===== src/rtl/gain_stage.sv =====
// Stereo volume stage: clamps the requested gain, ramps the applied gain one
// step per RAMP_FRAMES frames, and scales both channels through one shared multiplier.
module gain_stage #(
  parameter int DATA_W      = 24,
  parameter int GAIN_MAX    = 50,
  parameter int RAMP_FRAMES = 16
) (
  input  logic                     CLK,
  input  logic                     RESET_N,
  input  logic signed [31:0]       gain,
  input  logic                     in_valid,
  output logic                     in_ready,
  input  logic signed [DATA_W-1:0] in_left,
  input  logic signed [DATA_W-1:0] in_right,
  output logic                     out_valid,
  output logic signed [DATA_W-1:0] out_left,
  output logic signed [DATA_W-1:0] out_right,
  output logic                     clipped,
  output logic [7:0]               cur_gain
);

  localparam int PROD_W = DATA_W + 8;
  localparam int CNT_W  = (RAMP_FRAMES > 1) ? $clog2(RAMP_FRAMES) : 1;
  localparam logic [CNT_W-1:0] CNT_LAST = CNT_W'(RAMP_FRAMES - 1);
  localparam logic signed [DATA_W-1:0] OUT_MAX = {1'b0, {(DATA_W-1){1'b1}}};
  localparam logic signed [DATA_W-1:0] OUT_MIN = {1'b1, {(DATA_W-1){1'b0}}};
  localparam logic signed [31:0] GAIN_HI = 32'(GAIN_MAX);

  typedef enum logic [1:0] {IDLE, MUL_L, MUL_R, OUT} state_t;

  state_t                     state_reg;
  logic [CNT_W-1:0]           ramp_cnt_reg;
  logic signed [DATA_W-1:0]   left_reg;
  logic signed [DATA_W-1:0]   right_reg;
  logic signed [DATA_W-1:0]   left_prod_reg;
  logic                       left_clip_reg;

  logic [7:0]                 target;
  logic signed [DATA_W-1:0]   mul_a;
  logic signed [PROD_W-1:0]   prod;
  logic signed [DATA_W-1:0]   sat_val;
  logic                       sat_ovf;

  // Full-width signed compare so negative and huge requests clamp correctly.
  always_comb begin
    target = gain[7:0];
    if (gain < 32'sd1)
      target = 8'd1;
    else if (gain > GAIN_HI)
      target = GAIN_HI[7:0];
  end

  assign mul_a = (state_reg == MUL_L) ? left_reg : right_reg;
  assign prod  = PROD_W'(mul_a) * PROD_W'($signed(cur_gain));

  always_comb begin
    sat_val = prod[DATA_W-1:0];
    sat_ovf = 1'b0;
    if (prod > PROD_W'(OUT_MAX)) begin
      sat_val = OUT_MAX;
      sat_ovf = 1'b1;
    end else if (prod < PROD_W'(OUT_MIN)) begin
      sat_val = OUT_MIN;
      sat_ovf = 1'b1;
    end
  end

  always_ff @(posedge CLK or negedge RESET_N) begin
    if (!RESET_N) begin
      state_reg     <= IDLE;
      ramp_cnt_reg  <= '0;
      left_reg      <= '0;
      right_reg     <= '0;
      left_prod_reg <= '0;
      left_clip_reg <= 1'b0;
      in_ready      <= 1'b1;
      out_valid     <= 1'b0;
      out_left      <= '0;
      out_right     <= '0;
      clipped       <= 1'b0;
      cur_gain      <= 8'd1;
    end else begin
      case (state_reg)
        IDLE: begin
          if (in_valid) begin
            left_reg  <= in_left;
            right_reg <= in_right;
            in_ready  <= 1'b0;
            state_reg <= MUL_L;
            // The step lands before MUL_L, so this frame already uses it.
            if (ramp_cnt_reg == CNT_LAST) begin
              ramp_cnt_reg <= '0;
              if (cur_gain < target)
                cur_gain <= cur_gain + 8'd1;
              else if (cur_gain > target)
                cur_gain <= cur_gain - 8'd1;
            end else begin
              ramp_cnt_reg <= ramp_cnt_reg + 1'b1;
            end
          end
        end
        MUL_L: begin
          left_prod_reg <= sat_val;
          left_clip_reg <= sat_ovf;
          state_reg     <= MUL_R;
        end
        MUL_R: begin
          out_left  <= left_prod_reg;
          out_right <= sat_val;
          clipped   <= left_clip_reg | sat_ovf;
          out_valid <= 1'b1;
          state_reg <= OUT;
        end
        OUT: begin
          out_valid <= 1'b0;
          in_ready  <= 1'b1;
          state_reg <= IDLE;
        end
        default: state_reg <= IDLE;
      endcase
    end
  end

endmodule

===== config.mk =====
export PLATFORM = ihp-sg13g2
export DESIGN_NAME = gain_stage
export DESIGN_NICKNAME = d
export VERILOG_FILES = /design/src/rtl/gain_stage.sv
export SDC_FILE = /design/constraint.sdc
export NUM_CORES = 1
export LEC_CHECK = 0
export ABC_AREA = 1
export BUFFER_PORTS_ARGS = -buffer_cell sg13g2_buf_2
export CAP_MARGIN = 20
export CORE_UTILIZATION = 40
export DETAILED_ROUTE_END_ITERATION = 6
export SETUP_SLACK_MARGIN = 0.15
export SYNTH_ARGS = -nofsm -noshare
export SYNTH_HDL_FRONTEND = slang
export SYNTH_SLANG_ARGS = --single-unit
export TNS_END_PERCENT = 30

===== constraint.sdc =====
create_clock -name CLK -period 4.2 [get_ports CLK]
set_input_delay 0.84 -clock CLK [delete_from_list [all_inputs] [get_ports CLK]]
set_output_delay 0.84 -clock CLK [all_outputs]
set_load 0.005 [all_outputs]

# Word-level counts from Yosys, hierarchy flattened
# Index checks and enable logic that the tools add are counted.
totals:
  register_bits: 138
  latch_bits: 0
  ram_bits: 0
  romBits: 0
  inputBits: 83
  output_inout_bits: 59
  wordCells: 50
  memories: 0
op_classes:
  addsub: 3
  n_mul: 1
  div: 0
  order_cmp: 6
  eq_ne: 5
  n_shift: 0
  mux: 15
  bitwise: 1
  reduce_logical: 7
ops:
  columns: ["op", "n"]
  rows:
  - ["24-bit two-way mux", 3]
  - ["32-bit by 24-bit > comparator with 1-bit output (second input constant)", 1]
  - ["32-bit by 7-bit > comparator with 1-bit output (second input constant)", 1]
  - ["32-bit by 2-bit less-than comparator with 1-bit output (second input constant)", 1]
  - ["32-bit by 24-bit less-than comparator with 1-bit output (second input constant)", 1]
  - ["24-bit by 8-bit multiplier with 32-bit output", 1]
  - ["8-bit two-way mux", 4]
  - ["8-bit by 1-bit adder with 8-bit output (second input constant)", 1]
  - ["8-bit > comparator", 1]
  - ["8-bit less-than comparator", 1]
  - ["2-bit one-hot mux with 4 select lines", 1]
  - ["8-bit by 1-bit subtractor with 8-bit output (second input constant)", 1]
  - ["2-bit nonzero test", 3]
  - ["4-bit by 1-bit adder with 4-bit output (second input constant)", 1]
  - ["2-bit equality test (second input constant)", 2]
  - ["4-bit equality test (second input constant)", 1]
  - ["4-bit two-way mux", 1]
  - ["1-bit one-hot mux with 2 select lines", 2]
  - ["2-bit AND reduction", 2]
  - ["4-bit AND reduction", 1]
  - ["1-bit two-way mux", 3]
  - ["2-bit by 1-bit equality test with 1-bit output (second input constant)", 1]
  - ["2-bit zero test", 1]
  - ["2-bit two-way mux", 1]
  - ["other kinds (2)", 2]

# Logic depth before layout (Yosys ltp)
# Gate-level depths: netlist (run 1).
depth:
  depth_word: 7
  ltp_mapped: 56
  depth_no_buf: 52

# Worst setup path before layout (run 1)
# Ideal clock, no wire load.
synth_timing:
  kind: "reg2reg"
  startpoint: "register state_reg[1]"
  endpoint: "register out_right[5]"
  setup_time_ns: 0.118
  arrival_ns: 3.547
  slack_ns: 0.535
  path_stages_with_launch: 47
  n_path_buf: 5
  cell_sequence: "dfrbpq_1 > buf_16 > inv_16 > nand2_2 > buf_8 > nand2_1 > nand2_2 > buf_4 > nand2_1 > xnor2_1 > xor2_1 > xnor2_1 > xor2_1 > xor2_1 > xor2_1 > xor2_1 > xnor2_1 > nor2_1 > [... 11 more ...] > nand2_2 > nand2_2 > nand3_1 > nand2_2 > nand2_2 > nand2_2 > xnor2_1 > nand2_1 > nor2_2 > nand2_2 > nor2_2 > nand2_1 > nand2_2 > buf_8 > buf_16 > nand2_2 > nand2_2 > nand2_2"
synth_via:
  elab_chain_cells: 6
  elab_cells_between_ends: 8
synth_rtl:
  columns: ["element", "line_no", "rtl"]
  rows:
  - ["start: declaration", "31", "state_t state_reg;"]
  - ["start signal: assignment", "70", "state_reg <= IDLE;"]
  - ["start signal: assignment", "89", "state_reg <= MUL_L;"]
  - ["start signal: assignment", "105", "state_reg <= MUL_R;"]
  - ["2-bit by 1-bit equality test with 1-bit output", "53", "assign mul_a = (state_reg == MUL_L) ? left_reg : right_reg;"]
  - ["24-bit two-way mux", "53", null]
  - ["24-bit by 8-bit multiplier with 32-bit output", "54", "assign prod = PROD_W'(mul_a) * PROD_W'($signed(cur_gain));"]
  - ["32-bit by 24-bit less-than comparator with 1-bit output", "62", "end else if (prod < PROD_W'(OUT_MIN)) begin"]
  - ["24-bit two-way mux", "62", null]
  - ["24-bit two-way mux", "59", "if (prod > PROD_W'(OUT_MAX)) begin"]
  - ["end signal: assignment", "109", "out_right <= sat_val;"]
  - ["end: declaration", "17", "output logic signed [DATA_W-1:0] out_right,"]
# Several ways; a longest one is shown, not always the timed one.
# A chain may end at the register's enable or synchronous reset.

# Worst setup path after layout (run 1)
layout_timing:
  startpoint: "register state_reg[1]"
  endpoint: "register left_prod_reg[4]"
layout_via:
  elab_chain_cells: 6
  elab_cells_between_ends: 7
layout_rtl:
  columns: ["element", "line_no", "rtl"]
  rows:
  - ["2-bit by 1-bit equality test with 1-bit output (*)", "53, 83", null]
  - ["24-bit two-way mux", "53", null]
  - ["24-bit by 8-bit multiplier with 32-bit output", "54", null]
  - ["32-bit by 24-bit less-than comparator with 1-bit output", "62", null]
  - ["24-bit two-way mux", "62", null]
  - ["24-bit two-way mux", "59", null]
  - ["end signal: assignment", "103", "left_prod_reg <= sat_val;"]
  - ["end: declaration", "35", "logic signed [DATA_W-1:0] left_prod_reg;"]
# Every way passes the cells marked *; elsewhere a longest branch is shown, timed or not.

==> results of run 1 <==
==> layer usage <==
metal	GRT usage	routed length [um]	vias to the layer above
Metal5	0	0	-
Metal4	0	535	0
Metal3	0.145	24000	130
Metal2	0.165	23200	5469
Metal1	-	-	6735
==> metrics by stage <==
stage	instance area, um^2	util	setup slack, ns
final	28300	0.463	0.0995
after global routing	28300	0.463	-0.310
after CTS	28000	0.458	0.151
after detailed placement	26300	0.430	-0.0464
after global placement	26300	0.430	0.0520
after floorplan	24800	-	0.535
==> cell usage after synthesis (all sizes together) <==
cell type / n / area share
nand2: 585 / 0.20
nor2: 194 / 0.058
xor2: 187 / 0.11
xnor2: 139 / 0.081
dfrbpq: 138 / 0.27
inv: 122 / 0.028
a21oi: 92 / 0.034
buf: 85 / 0.039
mux2: 72 / 0.053
nor2b: 67 / 0.025
nand3: 63 / 0.023
and2: 46 / 0.017
a21o: 44 / 0.023
nand2b: 38 / 0.015
o21ai: 26 / 0.0095
or2: 12 / 0.0044
nor3: 10 / 0.0037
nor4: 9 / 0.0039
a22oi: 5 / 0.0022
nand4: 4 / 0.0018
nand3b: 3 / 0.0015
==> critical path, delay by kind of cell, from the launching register on <==
family / cells / cell delay [ns]
flip-flops: 1 / 0.24
buffers and inverters: 6 / 0.54
AND/OR/NAND/NOR: 31 / 1.93
XOR/XNOR: 9 / 1.28
==> cell families (layout without fill, tap and decap cells) <==
| logic type | after synthesis | after routing | share of synthesized area |
|---|---|---|---|
| mux | 72 | 72 | 0.0526 |
| buf+inv | 207 | 498 | 0.0680 |
| xor+xnor | 326 | 326 | 0.191 |
| compound gates | 167 | 167 | 0.0682 |
| flops | 138 | 138 | 0.272 |
| simple gates | 1031 | 1031 | 0.348 |
==> worst paths after layout <==
kind | to | cells past startpoint | slack (ns)
worst max-delay path | left_prod_reg[4] | 46 | 0.1
worst min-delay path | ramp_cnt_reg[2] | 1 | 0.28
worst max register to register | left_prod_reg[4] | 46 | 0.1
worst min register to register | ramp_cnt_reg[2] | 1 | 0.28
max in group asynchronous | out_left[20] | 5 | 2.46
min in group asynchronous | right_reg[21] | 1 | 0.74
==> area by class of cell <==
| cell class | count | share of cell area |
|---|---|---|
| clock buffer | 49 | 0.0532 |
| inverter | 122 | 0.0250 |
| clock inverter | 10 | 0.00193 |
| sequential | 138 | 0.239 |
| timing repair buffer | 317 | 0.0973 |
| multi-input combinational | 1596 | 0.583 |
==> what timing repair did <==
action | in CTS | in global routing
gates resized for setup | 8 | 25
pin swaps | 13 | 28
endpoints found under the hold margin | 0 | 0
hold buffers | 0 | 0
setup buffers | 13 | 23
endpoints found under the setup margin | 48 | 50
==> cells in the final DEF, fill, tap and decap left out, drive strengths merged, types with 63 or more instances in the layout <==
master | synthesis | routed
xnor2 | 139 | 139
dfrbpq | 138 | 138
nand2 | 585 | 585
nor2 | 194 | 194
nor2b | 67 | 67
nand3 | 63 | 63
buf | 85 | 366
a21oi | 92 | 92
xor2 | 187 | 187
inv | 122 | 132
mux2 | 72 | 72
==> Flow_metrics.wiki, run 1 <==
{| class="wikitable"
! Metric !! Value
|-
| Worst-path fanout max || 8
|-
| Final Skew || 0.0103 ns
|-
| Average wire length per cell after detail routing || 21.4 um
|-
| Count of standard-cell rows || 65
|-
| Post-placement cell count || 2137
|-
| Pin count of the biggest net entering global routing || 17
|-
| Seq. cell area || a little under 7000 um^2
|-
| Setup repair after global routing missed its margin || yes
|-
| Required arrival time at the worst endpoint || 4.46 ns
|-
| Most repeated library cell on the critical path || nand2_2
|-
| GR Overflow Total || 0
|-
| Starting utilization of the core area || 0.406
|-
| PortBufs || about 140
|-
| Worst-path cell with the longest stage delay || dfrbpq_2
|-
| Final min period || approximately 4.1 ns
|-
| Setup crit end kind || flop
|-
| Total wire length after detailed routing || 47700 um
|-
| Total global-route track usage || 0.0772
|-
| Number of max-fanout violations in the final report || 1
|-
| Warning count from the yosys run || 1
|-
| Slew of the pin with the lowest slew margin || about 0.55 ns
|-
| Part of the Yosys area used for sequential elements || 0.272
|-
| Die X || 284 um
|-
| Post-synthesis instance area || around 25000 um^2
|-
| Final Wtd Congestion || around 0.53
|-
| Outcome || finished, violations left
|-
| Setup_tns || 0 ns
|-
| Number of fillers in the final layout || 3781
|-
| Period utilisation layout || 0.976
|-
| Drt via density || 5.53
|-
| Worst setup path class || flop to flop
|-
| Mean Syn Cell Area || 12.8 um^2
|-
| Worst Min Path Start || ramp_cnt_reg[2]
|-
| Remaining antenna violation count after routing || 0
|-
| Post-synthesis register bit count || 138
|-
| Max-slew violation total from the final report || 0
|-
| Hold Violations, Final || 0
|-
| Full die area || between 80000 and 90000 um^2
|-
| Length of the first detailed-routing pass in iterations || 4
|-
| Final count of negative-setup-slack endpoints || 0
|-
| Total vias in the final route || roughly 12000
|-
| Detailed-placement wirelength estimate || around 39000 um
|-
| Final Hold Slack || 0.282 ns
|-
| Violated checks || fanout limit
|-
| Longest individual stage delay on the worst path || 0.24 ns
|-
| Library cells used by synthesis || 33
|-
| Clock tree root driver cell || buf_8
|-
| Max transition margin || 0.782
|-
| Layout overhead on the synthesized area || 13.8%
|-
| Area occupied by multi-input gates || 16500 um^2
|-
| Startpoint types || flop
|-
| Number of maximum-capacitance violations || 0
|-
| TritonCTS clock tree || done
|-
| Initial DRC Count || about 520
|-
| Clock latency on the worst-skew pair || 0.38 ns
|-
| DRC || 0
|-
| Synthesized Nets || 2024
|-
| Total CTS buffers || 49
|-
| Clock-pin slew of the registers on the worst-case setup and hold paths || 0.03 ns
|-
| Source of the critical timing path || state_reg[1]
|-
| Non-Filler Instances || ~2200
|-
| First-pass GRT wire length || about 76000 um
|-
| IO Pins || 142
|-
| Achievable clock frequency || about 0.24 GHz
|-
| Number of antenna violations at the first check in global routing || 0
|-
| Number of H-tree levels || 5
|-
| CTS sink cnt || 138
|-
| Proportion of layout cells with a drive suffix above 1 || 0.193
|-
| Hold Crit Class || flop to flop
|-
| Maximum count of clock buffers along a single path || 3
|-
| Data arrival time of the worst path || 4.36 ns
|-
| Net count reported at finish || 2307
|-
| Reg-to-reg critical path startpoint || state_reg[1]
|-
| Standard cell core area || 61100 um^2
|-
| Die height || 284 um
|-
| Tap cell count || 0
|-
| Via count of the first global-routing pass || 12878
|-
| Count of inserted antenna diode cells || 0
|-
| Synthesized instance count || 1941
|}
Power of run 1 is left out: the tool's default activity adds up to more than one toggle a clock period on the data nets, which glitch-free logic cannot reach.
==> inputs of run 2 (changes only) <==
--- a/config.mk
+++ b/config.mk
@@ -8,7 +8,7 @@
 export ABC_AREA = 1
 export BUFFER_PORTS_ARGS = -buffer_cell sg13g2_buf_2
 export CAP_MARGIN = 20
-export CORE_UTILIZATION = 40
+export CORE_UTILIZATION = 36
 export DETAILED_ROUTE_END_ITERATION = 6
 export SETUP_SLACK_MARGIN = 0.15
 export SYNTH_ARGS = -nofsm -noshare
==> run 2 against run 1 <==
Net effect:
- the run still ends with fanout limit unresolved
- critical path depth is 1 higher
- utilization is 4.3 points lower
- routed wire length up 3.6%
- clock skew grew 0.0041 ns
- maximum frequency up 0.45%
- global-route usage is 0.52 points lower
- design area rose by 1.6%
- die area increased by 9.7%
- worst setup slack gained 0.018 ns
- non-clock buffer count is 43 higher
- sequential share of layout area shrank 0.38 points
- critical path type unchanged
- highest routed layer unchanged
==> Flow_metrics.wiki, run 2 (synthesis results as in run 1) <==
{| class="wikitable"
! Metric !! Value
|-
| Max-slew violation total from the final report || 0 (unchanged)
|-
| Clock latency on the worst-skew pair || 0.38 ns (about the same)
|-
| Achievable clock frequency || 0.245 GHz (+0.45%)
|-
| Total CTS buffers || 49 (unchanged)
|-
| Top routing layer in use || Metal4
|-
| Via count of the first global-routing pass || 12891 (+0.10%)
|-
| CTS sink cnt || 138 (unchanged)
|-
| Die height || 298 um (+4.7%)
|-
| Total global-route track usage || 0.0720 (-0.00520)
|-
| Setup slack of the most critical reg-to-reg path || 0.12 ns (+0.02 ns)
|-
| Proportion of layout cells with a drive suffix above 1 || 0.197 (+0.00426)
|-
| Setup crit end kind || flop
|-
| Final Skew || 0.0143 ns (+0.00409 ns)
|-
| Min-Delay Endpoint || ramp_cnt_reg[0]
|-
| Final Core Density || 0.420 (-0.0426)
|-
| Number of antenna violations at the first check in global routing || 0 (unchanged)
|-
| Hold Crit Class || flop to flop
|-
| Longest individual stage delay on the worst path || 0.24 ns (about the same)
|-
| Length of the first detailed-routing pass in iterations || 4 (unchanged)
|-
| DRC || 0 (unchanged)
|-
| Number of H-tree levels || 5 (unchanged)
|-
| Most repeated library cell on the critical path || nand2_2
|-
| TritonCTS clock tree || done
|-
| Die X || 298 um (+4.7%)
|-
| Standard cell core area || 68400 um^2 (+12%)
|-
| Startpoint types || flop
|-
| Violated checks || fanout limit
|-
| Reg-to-reg critical path startpoint || state_reg[1]
|-
| PortBufs || 141 (unchanged)
|-
| Final min period || 4.08 ns (-0.0185 ns)
|-
| Required arrival time at the worst endpoint || 4.46 ns (about the same)
|-
| Commonest cells after routing, fill and taps aside || nand2_1, nand2_2, buf_1, xor2_1, nor2_1
|-
| Average wire length per cell after detail routing || 21.7 um (+1.7%)
|-
| Number of max-fanout violations in the final report || 1 (unchanged)
|-
| Total vias in the final route || 12506 (+1.4%)
|-
| Worst setup path class || flop to flop
|-
| Final count of negative-setup-slack endpoints || 0 (unchanged)
|-
| Outcome || finished, violations left
|-
| Maximum count of clock buffers along a single path || 3 (unchanged)
|-
| Net count reported at finish || 2350 (+1.9%)
|-
| Metal4 routed wirelength || 927 um (+73%)
|-
| IO Pins || 142 (unchanged)
|-
| Pin count of the biggest net entering global routing || 17 (unchanged)
|-
| Layout overhead on the synthesized area || 15.6%
|-
| Number of cells traversed by the worst hold path || 1 (unchanged)
|-
| Max transition margin || 0.857 (+0.0754)
|-
| Detailed-placement wirelength estimate || 40700 um (+3.3%)
|-
| Clock tree root driver cell || buf_8
|-
| Worst reg2reg endpoint || left_prod_reg[10]
|-
| Worst Min Path Start || ramp_cnt_reg[0]
|-
| Number of buffers added to fix hold violations after cts || 0 (unchanged)
|-
| Final Wtd Congestion || 0.519 (-1.3%)
|-
| Number of cell instances on the worst register-to-register path || 47 (+2.2%)
|-
| Drt via density || 5.50 (-0.52%)
|-
| Full die area || 88600 um^2 (+9.7%)
|-
| Total wire length after detailed routing || 49500 um (+3.6%)
|-
| Count of inserted antenna diode cells || 0 (unchanged)
|-
| Number of maximum-capacitance violations || 0 (unchanged)
|-
| GR Overflow Total || 0 (unchanged)
|-
| Most common cell after layout, fill and taps aside || nand2_1
|-
| Period utilisation layout || 0.972 (-0.00440)
|-
| Hold Violations, Final || 0 (unchanged)
|-
| Setup repair after global routing missed its margin || yes
|-
| Remaining antenna violation count after routing || 0 (unchanged)
|-
| Worst-path fanout max || 8 (unchanged)
|-
| Starting utilization of the core area || 0.363 (-0.0432)
|-
| Clock-pin slew of the registers on the worst-case setup and hold paths || 0.03 ns (about the same)
|-
| Slew of the pin with the lowest slew margin || 0.358 ns (-0.189 ns)
|-
| Worst-path cell with the longest stage delay || dfrbpq_2
|-
| Tap cell count || 0 (unchanged)
|-
| Routed length on Metal2 || 24500 um (+5.4%)
|-
| Initial DRC Count || 457 (-12%)
|-
| Metal3 wire length || 24100 um (+0.35%)
|-
| Source of the critical timing path || state_reg[1]
|-
| First-pass GRT wire length || 77600 um (+2.3%)
|-
| Count of standard-cell rows || 69 (+6.2%)
|-
| Data arrival time of the worst path || 4.34 ns (-0.02 ns)
|}
run 2: cell count changes in the layout (fill, tap and decap cells not counted), sizes merged:
cell  before  now
buf      366  409
run 2: final cells by class:
| type | instances | area [um^2] |
|---|---|---|
| Fill cell | 4361 | 39600 |
| Multi-Input combinational cell | 1596 | 16500 |
| Sequential cell | 138 | 6760 |
| Timing Repair Buffer | 360 | 3170 |
| Clock buffer | 49 | 1500 |
| Inverter | 122 | 708 |
| Clock inverter | 10 | 54.4 |
run 2: what timing repair did:
action                     in CTS  in global routing
cloned                          0                  0
resized for setup               4                 51
pin swaps                       5                 45
setup endpoints to repair      48                 50
setup buffers                  10                 39
run 2: per-layer routing:
layer / up-vias / GRT usage
Metal3: 176 / 0.131
Metal2: 5512 / 0.159
Metal4: 0 / 0.000289
Metal5: - / 0
Metal1: 6818 / -
run 2: stage by stage:
step           instances  area, um^2  hold slack [ns]  setup slack [ns]  TNS (ns)
4_1_cts             2236       28200            0.278             0.160         0
5_1_grt             2275       28700            0.290            -0.268    -11.49
3_3_place_gp        2167       26500            0.267             0.130         0
3_5_place_dp        2167       26500            0.270            0.0321         0
2_1_floorplan       1941       24800            0.256             0.535         0
6_report            2275       28700            0.278             0.118         0
run 2: worst max-delay path: cells and delay by family (launching register included):
| family | cells | cell delay (ns) |
|---|---|---|
| DFF | 1 | 0.24 |
| buffers and inverters | 6 | 0.50 |
| and+or+nand+nor | 33 | 2.07 |
| xor gates and xnor gates | 8 | 1.13 |
run 2: how the worst max path moves through the flow:
stage | cells past startpoint | to
finish | 47 | left_prod_reg[10]
CTS | 43 | out_right[13]
global route | 50 | out_right[13]
floorplan | 46 | out_right[5]
detailed placement | 49 | left_prod_reg[21]
global placement | 47 | out_right[10]
Power of run 2 is left out for the same reason.
